--- src/rtl/riscv_pkg.sv ---
// Shared RISC-V core constants and the fetch-queue entry layout.
package riscv_pkg;

    localparam int          XLEN     = 32;
    localparam logic [31:0] INST_NOP = 32'h0000_0013;
    localparam logic [31:0] PC_STEP  = 32'd4;

    typedef struct packed {
        logic [XLEN-1:0] pc;
        logic [XLEN-1:0] inst;
    } fetch_entry_t;

endpackage

--- src/rtl/fetch_fifo.sv ---
// Synchronous circular FIFO; flush empties it in one cycle, a full FIFO accepts a push alongside a pop.
module fetch_fifo #(
    parameter int WIDTH = 64,
    parameter int DEPTH = 4
) (
    input  logic             clk,
    input  logic             rst,
    input  logic             push,
    input  logic             pop,
    input  logic             flush,
    input  logic [WIDTH-1:0] wr_data,
    output logic             full,
    output logic             empty,
    output logic [WIDTH-1:0] head
);

    localparam int PW = $clog2(DEPTH);

    logic [WIDTH-1:0] mem_q [DEPTH];
    logic [PW-1:0]    wr_ptr_q, wr_ptr_d;
    logic [PW-1:0]    rd_ptr_q, rd_ptr_d;
    logic [PW:0]      count_q, count_d;

    always_comb begin
        wr_ptr_d = wr_ptr_q;
        rd_ptr_d = rd_ptr_q;
        count_d  = count_q + (PW+1)'(push) - (PW+1)'(pop);
        if (push) wr_ptr_d = wr_ptr_q + PW'(1);
        if (pop)  rd_ptr_d = rd_ptr_q + PW'(1);
        if (flush) begin
            wr_ptr_d = '0;
            rd_ptr_d = '0;
            count_d  = '0;
        end
    end

    always_ff @(posedge clk) begin
        if (rst) begin
            wr_ptr_q <= '0;
            rd_ptr_q <= '0;
            count_q  <= '0;
        end else begin
            wr_ptr_q <= wr_ptr_d;
            rd_ptr_q <= rd_ptr_d;
            count_q  <= count_d;
        end
    end

    // Storage needs no reset: stale entries are never visible because count gates the head.
    always_ff @(posedge clk) begin
        if (push) mem_q[wr_ptr_q] <= wr_data;
    end

    assign full  = (count_q == (PW+1)'(DEPTH));
    assign empty = (count_q == '0);
    assign head  = mem_q[rd_ptr_q];

endmodule

--- src/rtl/inst_fetch_buffer.sv ---
// Instruction prefetch queue: sequential fetch from inst_mem, buffered hand-off to decode, redirect flush.
module inst_fetch_buffer
    import riscv_pkg::*;
#(
    parameter int          DEPTH    = 4,
    parameter logic [31:0] RESET_PC = 32'h0000_0000
) (
    input  logic        clk,
    input  logic        rst,
    output logic [31:0] mem_addr,
    input  logic [31:0] mem_inst,
    output logic        out_valid,
    output logic [31:0] out_inst,
    output logic [31:0] out_pc,
    input  logic        out_ready,
    input  logic        redirect_valid,
    input  logic [31:0] redirect_pc
);

    logic [31:0]  fetch_pc_q, fetch_pc_d;
    logic         push, pop, full, empty;
    fetch_entry_t head, wr_entry;

    // A redirect cancels any handshake in its cycle, so the head is never consumed then.
    assign pop  = ~empty & out_ready & ~redirect_valid;
    assign push = ~redirect_valid & (~full | pop);

    assign wr_entry.pc   = fetch_pc_q;
    assign wr_entry.inst = mem_inst;

    always_comb begin
        fetch_pc_d = fetch_pc_q;
        if (redirect_valid) begin
            fetch_pc_d = {redirect_pc[31:2], 2'b00};
        end else if (push) begin
            fetch_pc_d = fetch_pc_q + PC_STEP;
        end
    end

    always_ff @(posedge clk) begin
        if (rst) begin
            fetch_pc_q <= RESET_PC;
        end else begin
            fetch_pc_q <= fetch_pc_d;
        end
    end

    fetch_fifo #(
        .WIDTH($bits(fetch_entry_t)),
        .DEPTH(DEPTH)
    ) u_fifo (
        .clk    (clk),
        .rst    (rst),
        .push   (push),
        .pop    (pop),
        .flush  (redirect_valid),
        .wr_data(wr_entry),
        .full   (full),
        .empty  (empty),
        .head   (head)
    );

    assign mem_addr  = fetch_pc_q;
    assign out_valid = ~empty;
    assign out_inst  = out_valid ? head.inst : '0;
    assign out_pc    = out_valid ? head.pc   : '0;

endmodule

--- config.mk ---
export PLATFORM = asap7
export DESIGN_NAME = inst_fetch_buffer
export DESIGN_NICKNAME = d
export VERILOG_FILES = /design/src/rtl/riscv_pkg.sv /design/src/rtl/fetch_fifo.sv /design/src/rtl/inst_fetch_buffer.sv
export SDC_FILE = /design/constraint.sdc
export NUM_CORES = 1
export LEC_CHECK = 0
export BUFFER_PORTS_ARGS = -buffer_cell BUFx4_ASAP7_75t_R
export CAP_MARGIN = 15
export CORE_MARGIN = 1.5
export CORE_UTILIZATION = 66
export CORNER = BC
export CTS_BUF_LIST = BUFx4_ASAP7_75t_R BUFx8_ASAP7_75t_R
export DETAILED_ROUTE_END_ITERATION = 8
export GPL_TIMING_DRIVEN = 1
export HOLD_SLACK_MARGIN = 15.0
export PLACE_DENSITY = 0.94
export REMOVE_ABC_BUFFERS = 1
export SETUP_SLACK_MARGIN = 20.0
export SLEW_MARGIN = 40
export SYNTH_ARGS = -nofsm -noshare
export SYNTH_HDL_FRONTEND = slang
export SYNTH_SLANG_ARGS = --single-unit
--- constraint.sdc ---
# times in ps, capacitances in fF
create_clock -name clk -period 500 [get_ports clk]
set_input_delay 100 -clock clk [delete_from_list [all_inputs] [get_ports clk]]
set_output_delay 100 -clock clk [all_outputs]
set_load 1 [all_outputs]
======== Word-level counts from Yosys, hierarchy flattened ========
Memories as Yosys holds them, arrays and structs flattened. A register that Yosys moved wholly into a read port is not among the register bits.
Cells that the tools add are included.
storage, ports and cells
  input bits .............................. 68
  latch bits .............................. 0
  memory bits (read-only) ................. 0
  register bits ........................... 39
  bits in writable memories ............... 256
  memories ................................ 1
  output and inout port bits .............. 97
  word-level logic and storage cells ...... 30
cells by class
  muxes and demuxes ....................... 8
  multiply operators ...................... 0
  reductions and logical operators ........ 3
  magnitude comparators ................... 0
  bitwise gates (word level) .............. 7
  divide/modulo/power cells ............... 0
  add/subtract/negate cells ............... 5
  shift operators ......................... 0
  equality and inequality tests ........... 1
memories
  memory        depth  bits a word  rd ports  clocked after Yosys merged registers in  wr ports  RTL line          source
  u_fifo.mem_q  4      64           1         1                                        1         fetch_fifo.sv:19  logic [WIDTH-1:0] mem_q [DEPTH];
operators with widths
  kind                   number
  $mux 32                4
  $add 32x3->32 const B  1
  $add 2x1->2 const B    2
  $mux 2                 2
  $add 3x1->3            1
  $and 1x1->1            3
  $eq 3x3->1 const B     1
  $logic_not 3->1        1
  $not 1->1              3
  $sub 3x1->3            1
  $mux 1                 2
  $reduce_bool 2->1      1
  $reduce_or 2->1        1
  $or 1x1->1             1

======== Depth between registers and ports, before layout ========
Gate-level depths: netlist of run 1.
  word-level depth ........................ 8
  gate-level depth with buffers ........... 8
  depth with buffers taken out ............ 7

======== Modules after synthesis ========
A second synthesis of run 1 with hierarchy kept.
unflattened totals
  cell total of the unflattened synthesis .. 1,853
  area total of the unflattened synthesis .. 221.514 um2
modules (own cells, without submodules)
  module             sequential area each (um2)  cells an instance  area an instance (um2)  instances
  fetch_fifo         77.274                      1,523              184.437                 1
  inst_fetch_buffer  8.748                       330                37.077                  1

======== Worst setup path before layout of run 1 ========
No wires, ideal clock.
  path kind ............................... input to register
  start ................................... input redirect_valid
  end ..................................... register u_fifo.count_q[2]
  stages .................................. 8
  buffers on the path ..................... 3
  required time ........................... 485.0 ps
  arrival ................................. 276.6 ps
  setup time .............................. 15.0 ps
  path slack .............................. 208.4 ps
  path through ............................ BUFx2 BUFx2 BUFx2 OR3x1 FAx1 XNOR2x2 XNOR2x2 AND2x2
on the way
  longest elaborated chain between the ends .. 6
  elaborated cells on any way between the ends .. 7
  classes of those cells .................. add/sub (2); bitwise (4); reduce/logical (1)
RTL lines
  element               RTL line                                          source
  from (decl)           inst_fetch_buffer.sv:16                           input logic redirect_valid,
  $not 1->1             inst_fetch_buffer.sv:25, inst_fetch_buffer.sv:26
  $and 1x1->1           inst_fetch_buffer.sv:25                           assign pop = ~empty & out_ready & ~redirect_valid;
  $or 1x1->1            inst_fetch_buffer.sv:26                           assign push = ~redirect_valid & (~full | pop);
  $and 1x1->1           inst_fetch_buffer.sv:26
  $add 3x1->3           fetch_fifo.sv:27                                  count_d = count_q + (PW+1)'(push) - (PW+1)'(pop);
  $sub 3x1->3           fetch_fifo.sv:27
  to (signal assigned)  fetch_fifo.sv:45                                  count_q <= count_d;
  to (decl)             fetch_fifo.sv:22                                  logic [PW:0] count_q, count_d;
Parallel ways exist; a longest one is shown, timed or not.
A chain may end at the register's enable or synchronous reset.

==> run metrics, run 1 <==
I/O pin count 165; worst slack on hold paths 45.2 ps; result of the run finished clean; Hold Crit Start u_fifo.mem_q[2][31]; maximum frequency from static timing analysis 2130 MHz; Max Fanout on Critical Path 104; post-route setup slack 30.8 ps; clock transition at the register clock pins on the worst setup and hold paths after CTS 12 ps; TritonCTS buffer count 34; total routing resource utilization after global routing 11.2%; number of warnings issued by yosys 1; Worst Setup Path Type flip-flop to output pin; Avg Inst Size Synth 0.125 um^2; antenna diode instance count 0; Post-Synthesis Cell Area 199 um^2; DRC 0; H-tree depth reported by CTS 2; Root Driver BUFx4_ASAP7_75t_R; post-detailed-route count of antenna-violating nets 0; Resized Gates After CTS 0; share of the synthesized area in the top cell type 42.0%; endpoints failing hold 0; Pre-antenna DRT Iters 4; number of input and output port buffers inserted 158; distinct cell type count of the synthesized netlist 33; predominant post-synthesis flop cell DFFHQNx1_ASAP7_75t_R; detailed-route wire length 3.93 mm; area growth from synthesis to final layout 10.5%; worst-case vdd ir drop 0.00492 V; number of max-cap violations 0; fillers 1,408; Critical Path Start Type flip-flop; total power per unit cell area 12,100 nW/um^2; via count of the first global-routing pass 12,800; data arrival at the endpoint of the critical path 369 ps; per-cell via count in the routed design 7.65; Post CTS Setup Buffer Count 0; Post-DP HPWL 2.52 mm; synthesis-stage register bit count 287; Detailed Route Iter0 Violations 367; biggest area contributors in the synthesized netlist DFFHQNx1_ASAP7_75t_R 42%, NAND2x1_ASAP7_75t_R 11%, OA21x2_ASAP7_75t_R 9.4%; clock tree from TritonCTS built; total grt overflow 0; routability congestion estimate 0.544; total M3 wirelength after detailed routing 1.94 mm; Vias 14,000; final instance area 220 um^2; sort of element at the end of the critical path output pin; # setup viols final 0; gate count after technology mapping 1,600; TritonCTS sink count 287; sequential-to-total area share from yosys stat 42.0%; Cell Area, Placed 211 um^2; die area 415 um^2; die height 20.4 um; final net count 1,745; dominant cell type by area after synthesis DFFHQNx1_ASAP7_75t_R; later-pin clock latency in the skew report 69 ps; worst min-delay path category flip-flop to flip-flop; Tightest Pin Transition 226 ps; WL/cell 2.15 um; area of the core region 295 um^2; worst slack, placed 107 ps; placement row count 63; sum of M4 wire segment lengths after detailed routing 509 um; unrepaired setup endpoints after global routing no; async set or reset register ratio after synthesis 0%; maximum number of pins on one net before global-route repair 105; Lkg Pwr 144 nW; top cells by instance count after synthesis 287 x DFFHQNx1_ASAP7_75t_R, 256 x NAND2x1_ASAP7_75t_R, 184 x OA21x2_ASAP7_75t_R; buffers from clock root to sink, at most 3; Setup Total Neg Slack 0 ps; clock period minus final worst setup slack 469 ps; starting density of the core 67.6%; Final Max Slew Viols 0; origin of the critical flop-to-flop path u_fifo.count_q[1]; share of cells above drive strength 1 38.7%; Total Power Consumption 2.67 mW; M2 layer wirelength in the final routing 1.37 mm; Period Utilization, post-route 93.8%; worst relative slew slack 29.4%; Worst Skew 4.73 ps; wire length of the first global-routing pass 6.18 mm; quantity of hold-fixing buffers added after cts 0; die width 20.4 um; most frequent cell after synthesis DFFHQNx1_ASAP7_75t_R; worst path required time 400 ps
-- report_power, final --
group / internal, mW / leakage (nW) / switching, mW
clock: 0.431 / 7.30 / 0.304
sequential: 1.19 / 45.1 / 0.118
combinational: 0.377 / 91.6 / 0.252
-- cell type report --
class,instances,area [um^2],area share [%]
Inverter,163,7.14,3.24
Clock buffer,57,8.59,3.90
Tie cell,4,0.175,0.0795
Multi-Input combinational cell,1009,98.3,44.6
Timing Repair Buffer,177,18.5,8.40
Clock inverter,2,0.117,0.0530
Tap cell,126,3.67,1.67
Sequential cell,287,83.7,38.0
-- per-stage QoR --
step	std cells	utilization, %
after floorplan	1463	-
after global placement	1766	71.7
after detailed placement	1766	71.7
after CTS	1825	74.7
after global routing	1825	74.7
final	1825	74.7
-- cell families (layout without fill, tap and decap cells) --
family                   Yosys count  count (layout)  synth area share, %
AO/OA/AOI/OAI                    498             498                 25.9
XOR/XNOR                          12              12                0.980
adder cells (fa/ha/maj)            1               1                0.102
buffers and inverters            303             399                 8.79
flip-flops                       287             287                 42.0
other                              1               4               0.0219
AND/OR/NAND/NOR                  498             498                 22.2
-- sequential cells by signal, indices dropped and copies added, names as in the netlist, named ones only --
name	count
u_fifo.mem_q	248
mem_addr	30
u_fifo.count_q	3
u_fifo.rd_ptr_q	2
u_fifo.wr_ptr_q	2
-- final timing paths --
kind / cells after the start / slack [ps] / to
max: 4 / 31 / out_inst[31]
max reg2reg: 7 / 212 / u_fifo.count_q[2]
min: 2 / 45 / u_fifo.mem_q[2][31]
min reg2reg: 2 / 45 / u_fifo.mem_q[2][31]
-- critical path, stage by stage (launching register included) --
cell and delay, ps:
DFFHQNx3_ASAP7_75t_R 88, BUFx24_ASAP7_75t_R 42, OA211x2_ASAP7_75t_R 59, OA21x2_ASAP7_75t_R 18
BUFx4_ASAP7_75t_R 18
-- metal layers --
layer | GRT usage [%] | share of wire, % | vias up
M7 | 0 | 0 | -
M6 | 0 | 0 | 0
M5 | 2.30 | 2.9 | 0
M4 | 3.10 | 13 | 115
M3 | 23.4 | 49 | 918
M2 | 25.3 | 35 | 7488
M1 | - | - | 5435
-- cells in the final DEF (no fill, tap or decap), types with 18 or more instances in the layout --
master,netlist,layout
INVx1_ASAP7_75t_R,162,162
OA211x2_ASAP7_75t_R,126,126
BUFx4_ASAP7_75t_R,0,177
AND3x1_ASAP7_75t_R,22,18
AO32x1_ASAP7_75t_R,20,20
AO21x1_ASAP7_75t_R,148,148
OR3x1_ASAP7_75t_R,30,30
NOR2x1_ASAP7_75t_R,75,75
BUFx8_ASAP7_75t_R,0,38
DFFHQNx1_ASAP7_75t_R,287,286
NAND2x1_ASAP7_75t_R,256,256
AND2x2_ASAP7_75t_R,78,78
OA21x2_ASAP7_75t_R,184,184
Power figures use the tool's default switching activity.
==> inputs of run 2 (changes only) <==
Settings changed: ABC_AREA set to 1, CORE_UTILIZATION 66 to 55, PLACE_DENSITY 0.94 to 0.81.
==> run 2 against run 1 <==
Area after synthesis down 0.49%; global-route usage decreased by 1.4 points; clock skew up 0.060 ps; die area up 16%; register-to-register slack got worse by 15 ps; setup slack gained 74 ps; sequential cell count unchanged.
==> run metrics, run 2 <==
area growth from synthesis to final layout 11.3%; wire length of the first global-routing pass 6.28 mm (+1.6%); post-detailed-route count of antenna-violating nets 0 (unchanged); Lkg Pwr 138 nW (-4.1%); Vias 13,400 (-3.9%); share of cells above drive strength 1 33.0% (-5.7 points); Pre-antenna DRT Iters 3 (-1); number of input and output port buffers inserted 158 (unchanged); number of max-cap violations 0 (unchanged); Storage cell area 83.7 um^2 (unchanged); distinct cell type count of the synthesized netlist 30 (-9.1%); Tightest Pin Transition 179 ps (-47.1 ps); unrepaired setup endpoints after global routing no; per-cell via count in the routed design 7.56 (-1.1%); number of warnings issued by yosys 1 (unchanged); maximum frequency from static timing analysis 2530 MHz (+19%); Critical Path Start Type flip-flop; detailed-route wire length 3.97 mm (+1.1%); endpoints failing hold 0 (unchanged); Period Utilization, post-route 79.1% (-15 points); worst-case vdd ir drop 0.00290 V (-41%); final instance area 221 um^2 (+0.23%); via count of the first global-routing pass 12,400 (-3.1%); sort of element at the end of the critical path output pin; data arrival at the endpoint of the critical path 295 ps (-74 ps); async set or reset register ratio after synthesis 0% (unchanged); total routing resource utilization after global routing 9.72% (-1.4 points); clock transition at the register clock pins on the worst setup and hold paths after CTS 13 ps (about the same); total grt overflow 0 (unchanged); predominant post-synthesis flop cell DFFHQNx1_ASAP7_75t_R; most frequent standard cell in the layout excluding fill and tap cells NAND2x1_ASAP7_75t_R; top cells by instance count after synthesis 294 x NAND2x1_ASAP7_75t_R, 287 x DFFHQNx1_ASAP7_75t_R, 270 x OA21x2_ASAP7_75t_R; Worst Setup Path Type flip-flop to output pin; die width 22.0 um (+7.9%); quantity of hold-fixing buffers added after cts 0 (unchanged); placement row count 69 (+9.5%); TritonCTS sink count 287 (unchanged); # setup viols final 0 (unchanged); die area 483 um^2 (+16%); top library cells by usage in the layout, fill and taps aside 294 x NAND2x1_ASAP7_75t_R, 285 x DFFHQNx1_ASAP7_75t_R, 270 x OA21x2_ASAP7_75t_R; H-tree depth reported by CTS 2 (unchanged); Detailed Route Iter0 Violations 217 (-41%); Avg Inst Size Synth 0.131 um^2 (+5.4%); footprint of the multi-input gates 103 um^2 (+4.4%); dominant cell type by area after synthesis DFFHQNx1_ASAP7_75t_R; Total Power Consumption 2.43 mW (-8.9%); area of the core region 353 um^2 (+20%); Top reg by flops u_fifo.mem_q; Final Max Slew Viols 0 (unchanged); worst min-delay path category flip-flop to flip-flop; fillers 1,817 (+29%); buffers from clock root to sink, at most 3 (unchanged); maximum number of pins on one net before global-route repair 125 (+19%); antenna diode instance count 0 (unchanged); Max Fanout on Critical Path 83 (-20%); final net count 1,685 (-3.4%); Post-DP HPWL 2.56 mm (+1.4%); post-route core utilization 62.5% (-12 points); worst relative slew slack 44.1% (+15 points); share of the synthesized area in the top cell type 42.2% (+0.21 points); delay contributed by the slowest stage of the critical path 52 ps (-36 ps); gate count after technology mapping 1,510 (-5.6%); Post CTS Setup Buffer Count 0 (unchanged); result of the run finished clean; worst path required time 400 ps (about the same); TritonCTS buffer count 35 (+2.9%); cell family with most CP delay buffers and inverters; Worst path most repeated cell AO21x1_ASAP7_75t_R; number of flip-flops in the largest register 248 (unchanged); most frequent cell after synthesis NAND2x1_ASAP7_75t_R; Post-Synthesis Cell Area 198 um^2 (-0.49%); Resized Gates After CTS 0 (unchanged); DRC 0 (unchanged); clock tree from TritonCTS built; WL/cell 2.24 um (+3.9%); cells along the critical path INVx3, BUFx3, AO21x1, AO21x1, AOI21x1, BUFx4; I/O pin count 165 (unchanged); clock period minus final worst setup slack 395 ps (-73.8 ps); die height 22.0 um (+7.9%); routability congestion estimate 0.545 (+0.13%); Root Driver BUFx4_ASAP7_75t_R; cell at the slowest stage of the critical path INVx3_ASAP7_75t_R; Worst Skew 4.79 ps (+0.0600 ps); sequential-to-total area share from yosys stat 42.2% (+0.21 points); starting density of the core 56.2% (-11 points); total power per unit cell area 11,000 nW/um^2 (-9.1%); Cell Area, Placed 212 um^2 (+0.26%); biggest area contributors in the synthesized netlist DFFHQNx1_ASAP7_75t_R 42%, OA21x2_ASAP7_75t_R 14%, NAND2x1_ASAP7_75t_R 13%; synthesis-stage register bit count 287 (unchanged); later-pin clock latency in the skew report 70 ps (about the same); Critical path buffers and inverters 3 (+1)
run 2: cell types whose count changed after synthesis, sizes merged, moves of 12 or more:
cell   delta
AOI21    +82
AO21    +104
OA211   -124
AND2     -73
NAND2    +45
BUF      -26
OR3      -30
AO32     -20
NOR2     -18
AOI22    +19
OA21     +86
INV     -106
OR4      -12
run 2: metrics by stage:
step | hold WS, ps | TNS [ps] | worst slack, ps | instances
2_1_floorplan | 43.3 | -18629 | -300 | 1399
3_3_place_gp | 44.2 | 0 | 132 | 1717
3_5_place_dp | 44.0 | 0 | 131 | 1717
4_1_cts | 44.6 | 0 | 99.6 | 1775
5_1_grt | 45.8 | 0 | 90.4 | 1775
6_report | 44.7 | 0 | 105 | 1775
run 2: cells by family (layout without fill, tap and decap cells):
logic type | Yosys count | in the layout | synth area share (%)
other | 1 | 4 | 0.0221
and+or+nand+nor | 393 | 393 | 18.1
xor gates and xnor gates | 9 | 9 | 0.728
buffers and inverters | 171 | 295 | 6.06
adders and majority gates | 1 | 1 | 0.103
AOI/OAI and AO/OA | 648 | 648 | 32.8
DFF | 287 | 287 | 42.2
run 2: final cells by class:
cell class,instances,share of cell area [%]
Clock buffer,55,3.83
Clock inverter,3,0.0925
Inverter,57,1.18
Multi-Input combinational cell,1051,46.5
Sequential cell,287,37.9
Tap cell,138,1.82
Tie cell,4,0.0793
Timing Repair Buffer,180,8.58
run 2: power breakdown:
part | switching, mW | total, mW | leakage, nW | internal, mW
Clock | 0.303 | 0.729 | 7.28 | 0.427
Combinational | 0.202 | 0.511 | 90.0 | 0.309
Sequential | 0.0993 | 1.19 | 40.8 | 1.09
Total | 0.604 | 2.43 | 138 | 1.83
run 2: path summary, 6_finish.rpt:
path / startpoint / to / slack (ps) / cells after the start
setup / recovery: flip-flop / out_inst[9] / 105 / 6
setup reg to reg: u_fifo.count_q[1] / u_fifo.mem_q[3][12] / 197 / 7
hold / removal: u_fifo.mem_q[3][37] / u_fifo.mem_q[3][37] / 45 / 2
hold reg to reg: u_fifo.mem_q[3][37] / u_fifo.mem_q[3][37] / 45 / 2
run 2: metal layers:
layer / vias to the layer above / routed length [um] / track usage (%)
M1: 5293 / - / -
M2: 7274 / 1590 / 23.6
M7: - / 0 / 0
M5: 0 / 115 / 1.93
M3: 718 / 1880 / 19.3
M6: 0 / 0 / 0
M4: 133 / 383 / 2.49
run 2: tightest hold or removal path, delay by kind of cell, from the launching register on:
kind	cells	cell delay [ps]
AOI/OAI and AO/OA	1	11
and+or+nand+nor	1	7
DFF	1	38
==> inputs of run 3 (changes only) <==
Settings changed: ABC_AREA 1 to 0, PLACE_DENSITY 0.81 to 0.84.
Clock period 500 ps to 360 ps, I/O delays scaled along.
==> run 3 against run 2 <==
Register-to-register slack worse by 100 ps; sequential cell count did not move; combinational power rose by 72%; power increased by 54%; core utilization fell by 0.39 points; die area rose by 0.43%; setup slack lost 77 ps; largest power group unchanged; routed wire length is 2.7% higher; clock-buffer cell count is 5 higher; clock power up 47%; via count is 3.1% higher.
==> run metrics, run 3 (same netlist as run 1, synthesis figures left out) <==
endpoint of the worst hold path mem_addr[17]; Top reg by flops u_fifo.mem_q; cells along the critical path BUFx6f, BUFx10, OA211x2, OA21x2, BUFx4; number of max-cap violations 0 (unchanged); Worst Skew 5.13 ps (+0.334 ps); clock period minus final worst setup slack 332 ps; fillers 1,870 (+2.9%); worst relative slew slack 65.8% (+22 points); number of cell instances on the worst register-to-register path 6 (-1); antenna diode instance count 0 (unchanged); TritonCTS sink count 287 (unchanged); I/O pin count 165 (unchanged); sum of M4 wire segment lengths after detailed routing 477 um (+25%); total power per unit cell area 16,800 nW/um^2 (+53%); Tightest Pin Transition 110 ps (-69.4 ps); non-filler instance count after layout 1,860 (+4.8%); worst r2r dst u_fifo.mem_q[3][27]; fraction of power consumed by combinational cells 23.3% (+2.3 points); Root Driver BUFx4_ASAP7_75t_R; maximum number of pins on one net before global-route repair 65 (-48%); quantity of hold-fixing buffers added after cts 0 (unchanged); placement row count 70 (+1.4%); share of total power in sequential cells 48.3% (-0.7 points); maximum frequency from static timing analysis 3010 MHz; unrepaired setup endpoints after global routing yes; post-route core utilization 62.1% (-0.39 points); Critical path buffers and inverters 3 (unchanged); share of power burned in the clock network 28.4% (-1.6 points); origin of the critical flop-to-flop path u_fifo.count_q[1]; total grt overflow 0 (unchanged); total routing resource utilization after global routing 9.85% (+0.13 points); Max Fanout on Critical Path 55 (-34%); delay contributed by the slowest stage of the critical path 61 ps (+8 ps); via count of the first global-routing pass 12,600 (+1.6%); Final Max Slew Viols 0 (unchanged); Worst Setup Path Type flip-flop to output pin; later-pin clock latency in the skew report 70 ps (about the same); worst-case vdd ir drop 0.00392 V (+35%); die area 486 um^2 (+0.43%); Hold Crit Start rst; DRC 0 (unchanged); top library cells by usage in the layout, fill and taps aside 286 x DFFHQNx1_ASAP7_75t_R, 256 x NAND2x1_ASAP7_75t_R, 184 x OA21x2_ASAP7_75t_R; P_sw 0.938 mW (+55%); die width 22.0 um (+0.21%); clock tree from TritonCTS built; wire length of the first global-routing pass 6.34 mm (+1.0%); area of the core region 359 um^2 (+1.7%); H-tree depth reported by CTS 2 (unchanged); Int Pwr 2.82 mW (+54%); die height 22.0 um (+0.21%); worst min-delay path category input pin to flip-flop; worst path required time 288 ps (-112 ps); number of flip-flops in the largest register 248 (unchanged); routability congestion estimate 0.551 (+1.1%); post-detailed-route count of antenna-violating nets 0 (unchanged); WL/cell 2.19 um (-2.0%); clock transition at the register clock pins on the worst setup and hold paths after CTS 12 ps (about the same); number of placed instances, taps included 1,790 (+4.3%); number of logic stages on the critical path including buffering 5 (-1); Setup Total Neg Slack 0 ps (unchanged); starting density of the core 55.5% (-0.69 points); area growth from synthesis to final layout 12.0%; buffers from clock root to sink, at most 3 (unchanged); sort of element at the end of the critical path output pin; final net count 1,765 (+4.7%); total M3 wirelength after detailed routing 1.97 mm (+4.5%); endpoints failing hold 0 (unchanged); Period Utilization, post-route 92.3%; Pre-antenna DRT Iters 4 (+1); Post-DP HPWL 2.65 mm (+3.6%); Detailed Route Iter0 Violations 326 (+50%); fraction of power spent switching nets 25.0% (+0.13 points); result of the run finished clean; most frequent standard cell in the layout excluding fill and tap cells DFFHQNx1_ASAP7_75t_R; share of cells above drive strength 1 39.5% (+6.5 points); cell family with most CP delay buffers and inverters; Lkg Pwr 147 nW (+6.5%); post-route setup slack 27.7 ps (-76.9 ps); detailed-route wire length 4.08 mm (+2.7%); Vias 13,800 (+3.1%); worst slack, placed 71.0 ps (-59.8 ps); reg-to-reg slack, setup 97 ps (-101 ps); number of input and output port buffers inserted 158 (unchanged); cell at the slowest stage of the critical path DFFHQNx3_ASAP7_75t_R; M2 layer wirelength in the final routing 1.53 mm (-3.3%); data arrival at the endpoint of the critical path 260 ps (-35 ps); per-cell via count in the routed design 7.44 (-1.6%); Total Power Consumption 3.76 mW (+54%); number of cells on the worst hold path 2 (unchanged); Critical Path Start Type flip-flop; TritonCTS buffer count 35 (unchanged); # setup viols final 0 (unchanged)
## run 3: cell types whose count changed in the layout (fill, tap and decap cells not counted), moves of 20 or more
| cell | previous run | this run |
|---|---|---|
| AND2x2_ASAP7_75t_R | 5 | 78 |
| AO21x1_ASAP7_75t_R | 252 | 148 |
| AO32x1_ASAP7_75t_R | 0 | 20 |
| AOI21x1_ASAP7_75t_R | 86 | 4 |
| INVx1_ASAP7_75t_R | 54 | 161 |
| NAND2x1_ASAP7_75t_R | 294 | 256 |
| NOR2x1_ASAP7_75t_R | 55 | 75 |
| OA211x2_ASAP7_75t_R | 2 | 126 |
| OA21x2_ASAP7_75t_R | 270 | 184 |
| OR3x1_ASAP7_75t_R | 0 | 30 |
## run 3: power groups by stage
stage          registers (mW)  logic (mW)  clock network, mW
4_1_cts                  1.81       0.875               1.07
6_report                 1.81       0.877               1.07
5_1_grt                  1.83       0.920               1.11
3_3_place_gp             1.85       0.858                  0
3_5_place_dp             1.85       0.868                  0
2_1_floorplan            1.84       0.722                  0
## run 3: metal layers
layer	vias up	part of all wire [%]	GRT usage, %
M1	5477	-	-
M2	7429	38	22.8
M3	813	48	20.3
M4	118	12	3.02
M5	0	2.4	1.69
M6	0	0	0
M7	-	0	0
## run 3: worst max path at each step
stage	from	endpoint	slack, ps
after floorplan	flip-flop	out_inst[0]	-391
after global placement	redirect_valid	u_fifo.mem_q[3][11]	74
after detailed placement	redirect_valid	u_fifo.mem_q[3][28]	71
after CTS	u_fifo.count_q[1]	out_inst[9]	20
after global routing	flip-flop	out_pc[13]	20
final	flip-flop	out_inst[12]	28
## run 3: what timing repair did
item	4_1_cts	5_1_grt
resized for setup	4	1
setup endpoints to repair	30	56
setup buffers	0	9
pin swaps	1	1
## run 3: metrics by stage
step,hold slack (ps),area [um^2]
floorplan,43.6,189
global placement,44.6,213
detailed placement,44.5,213
CTS,19.3,222
global route,18.5,223
finish,22.9,223
## run 3: final cells by class
class,instances,area (um^2),share of cell area [%]
inverters,163,7.16,3.21
clock buffers,60,9.19,4.12
repair buffers,196,20.5,9.17
flip-flops and latches,287,83.7,37.5
tie cells,4,0.175,0.0784
multi-input cells,1009,98.3,44.0
well taps,140,4.08,1.83
clock inverters,1,0.0583,0.0261
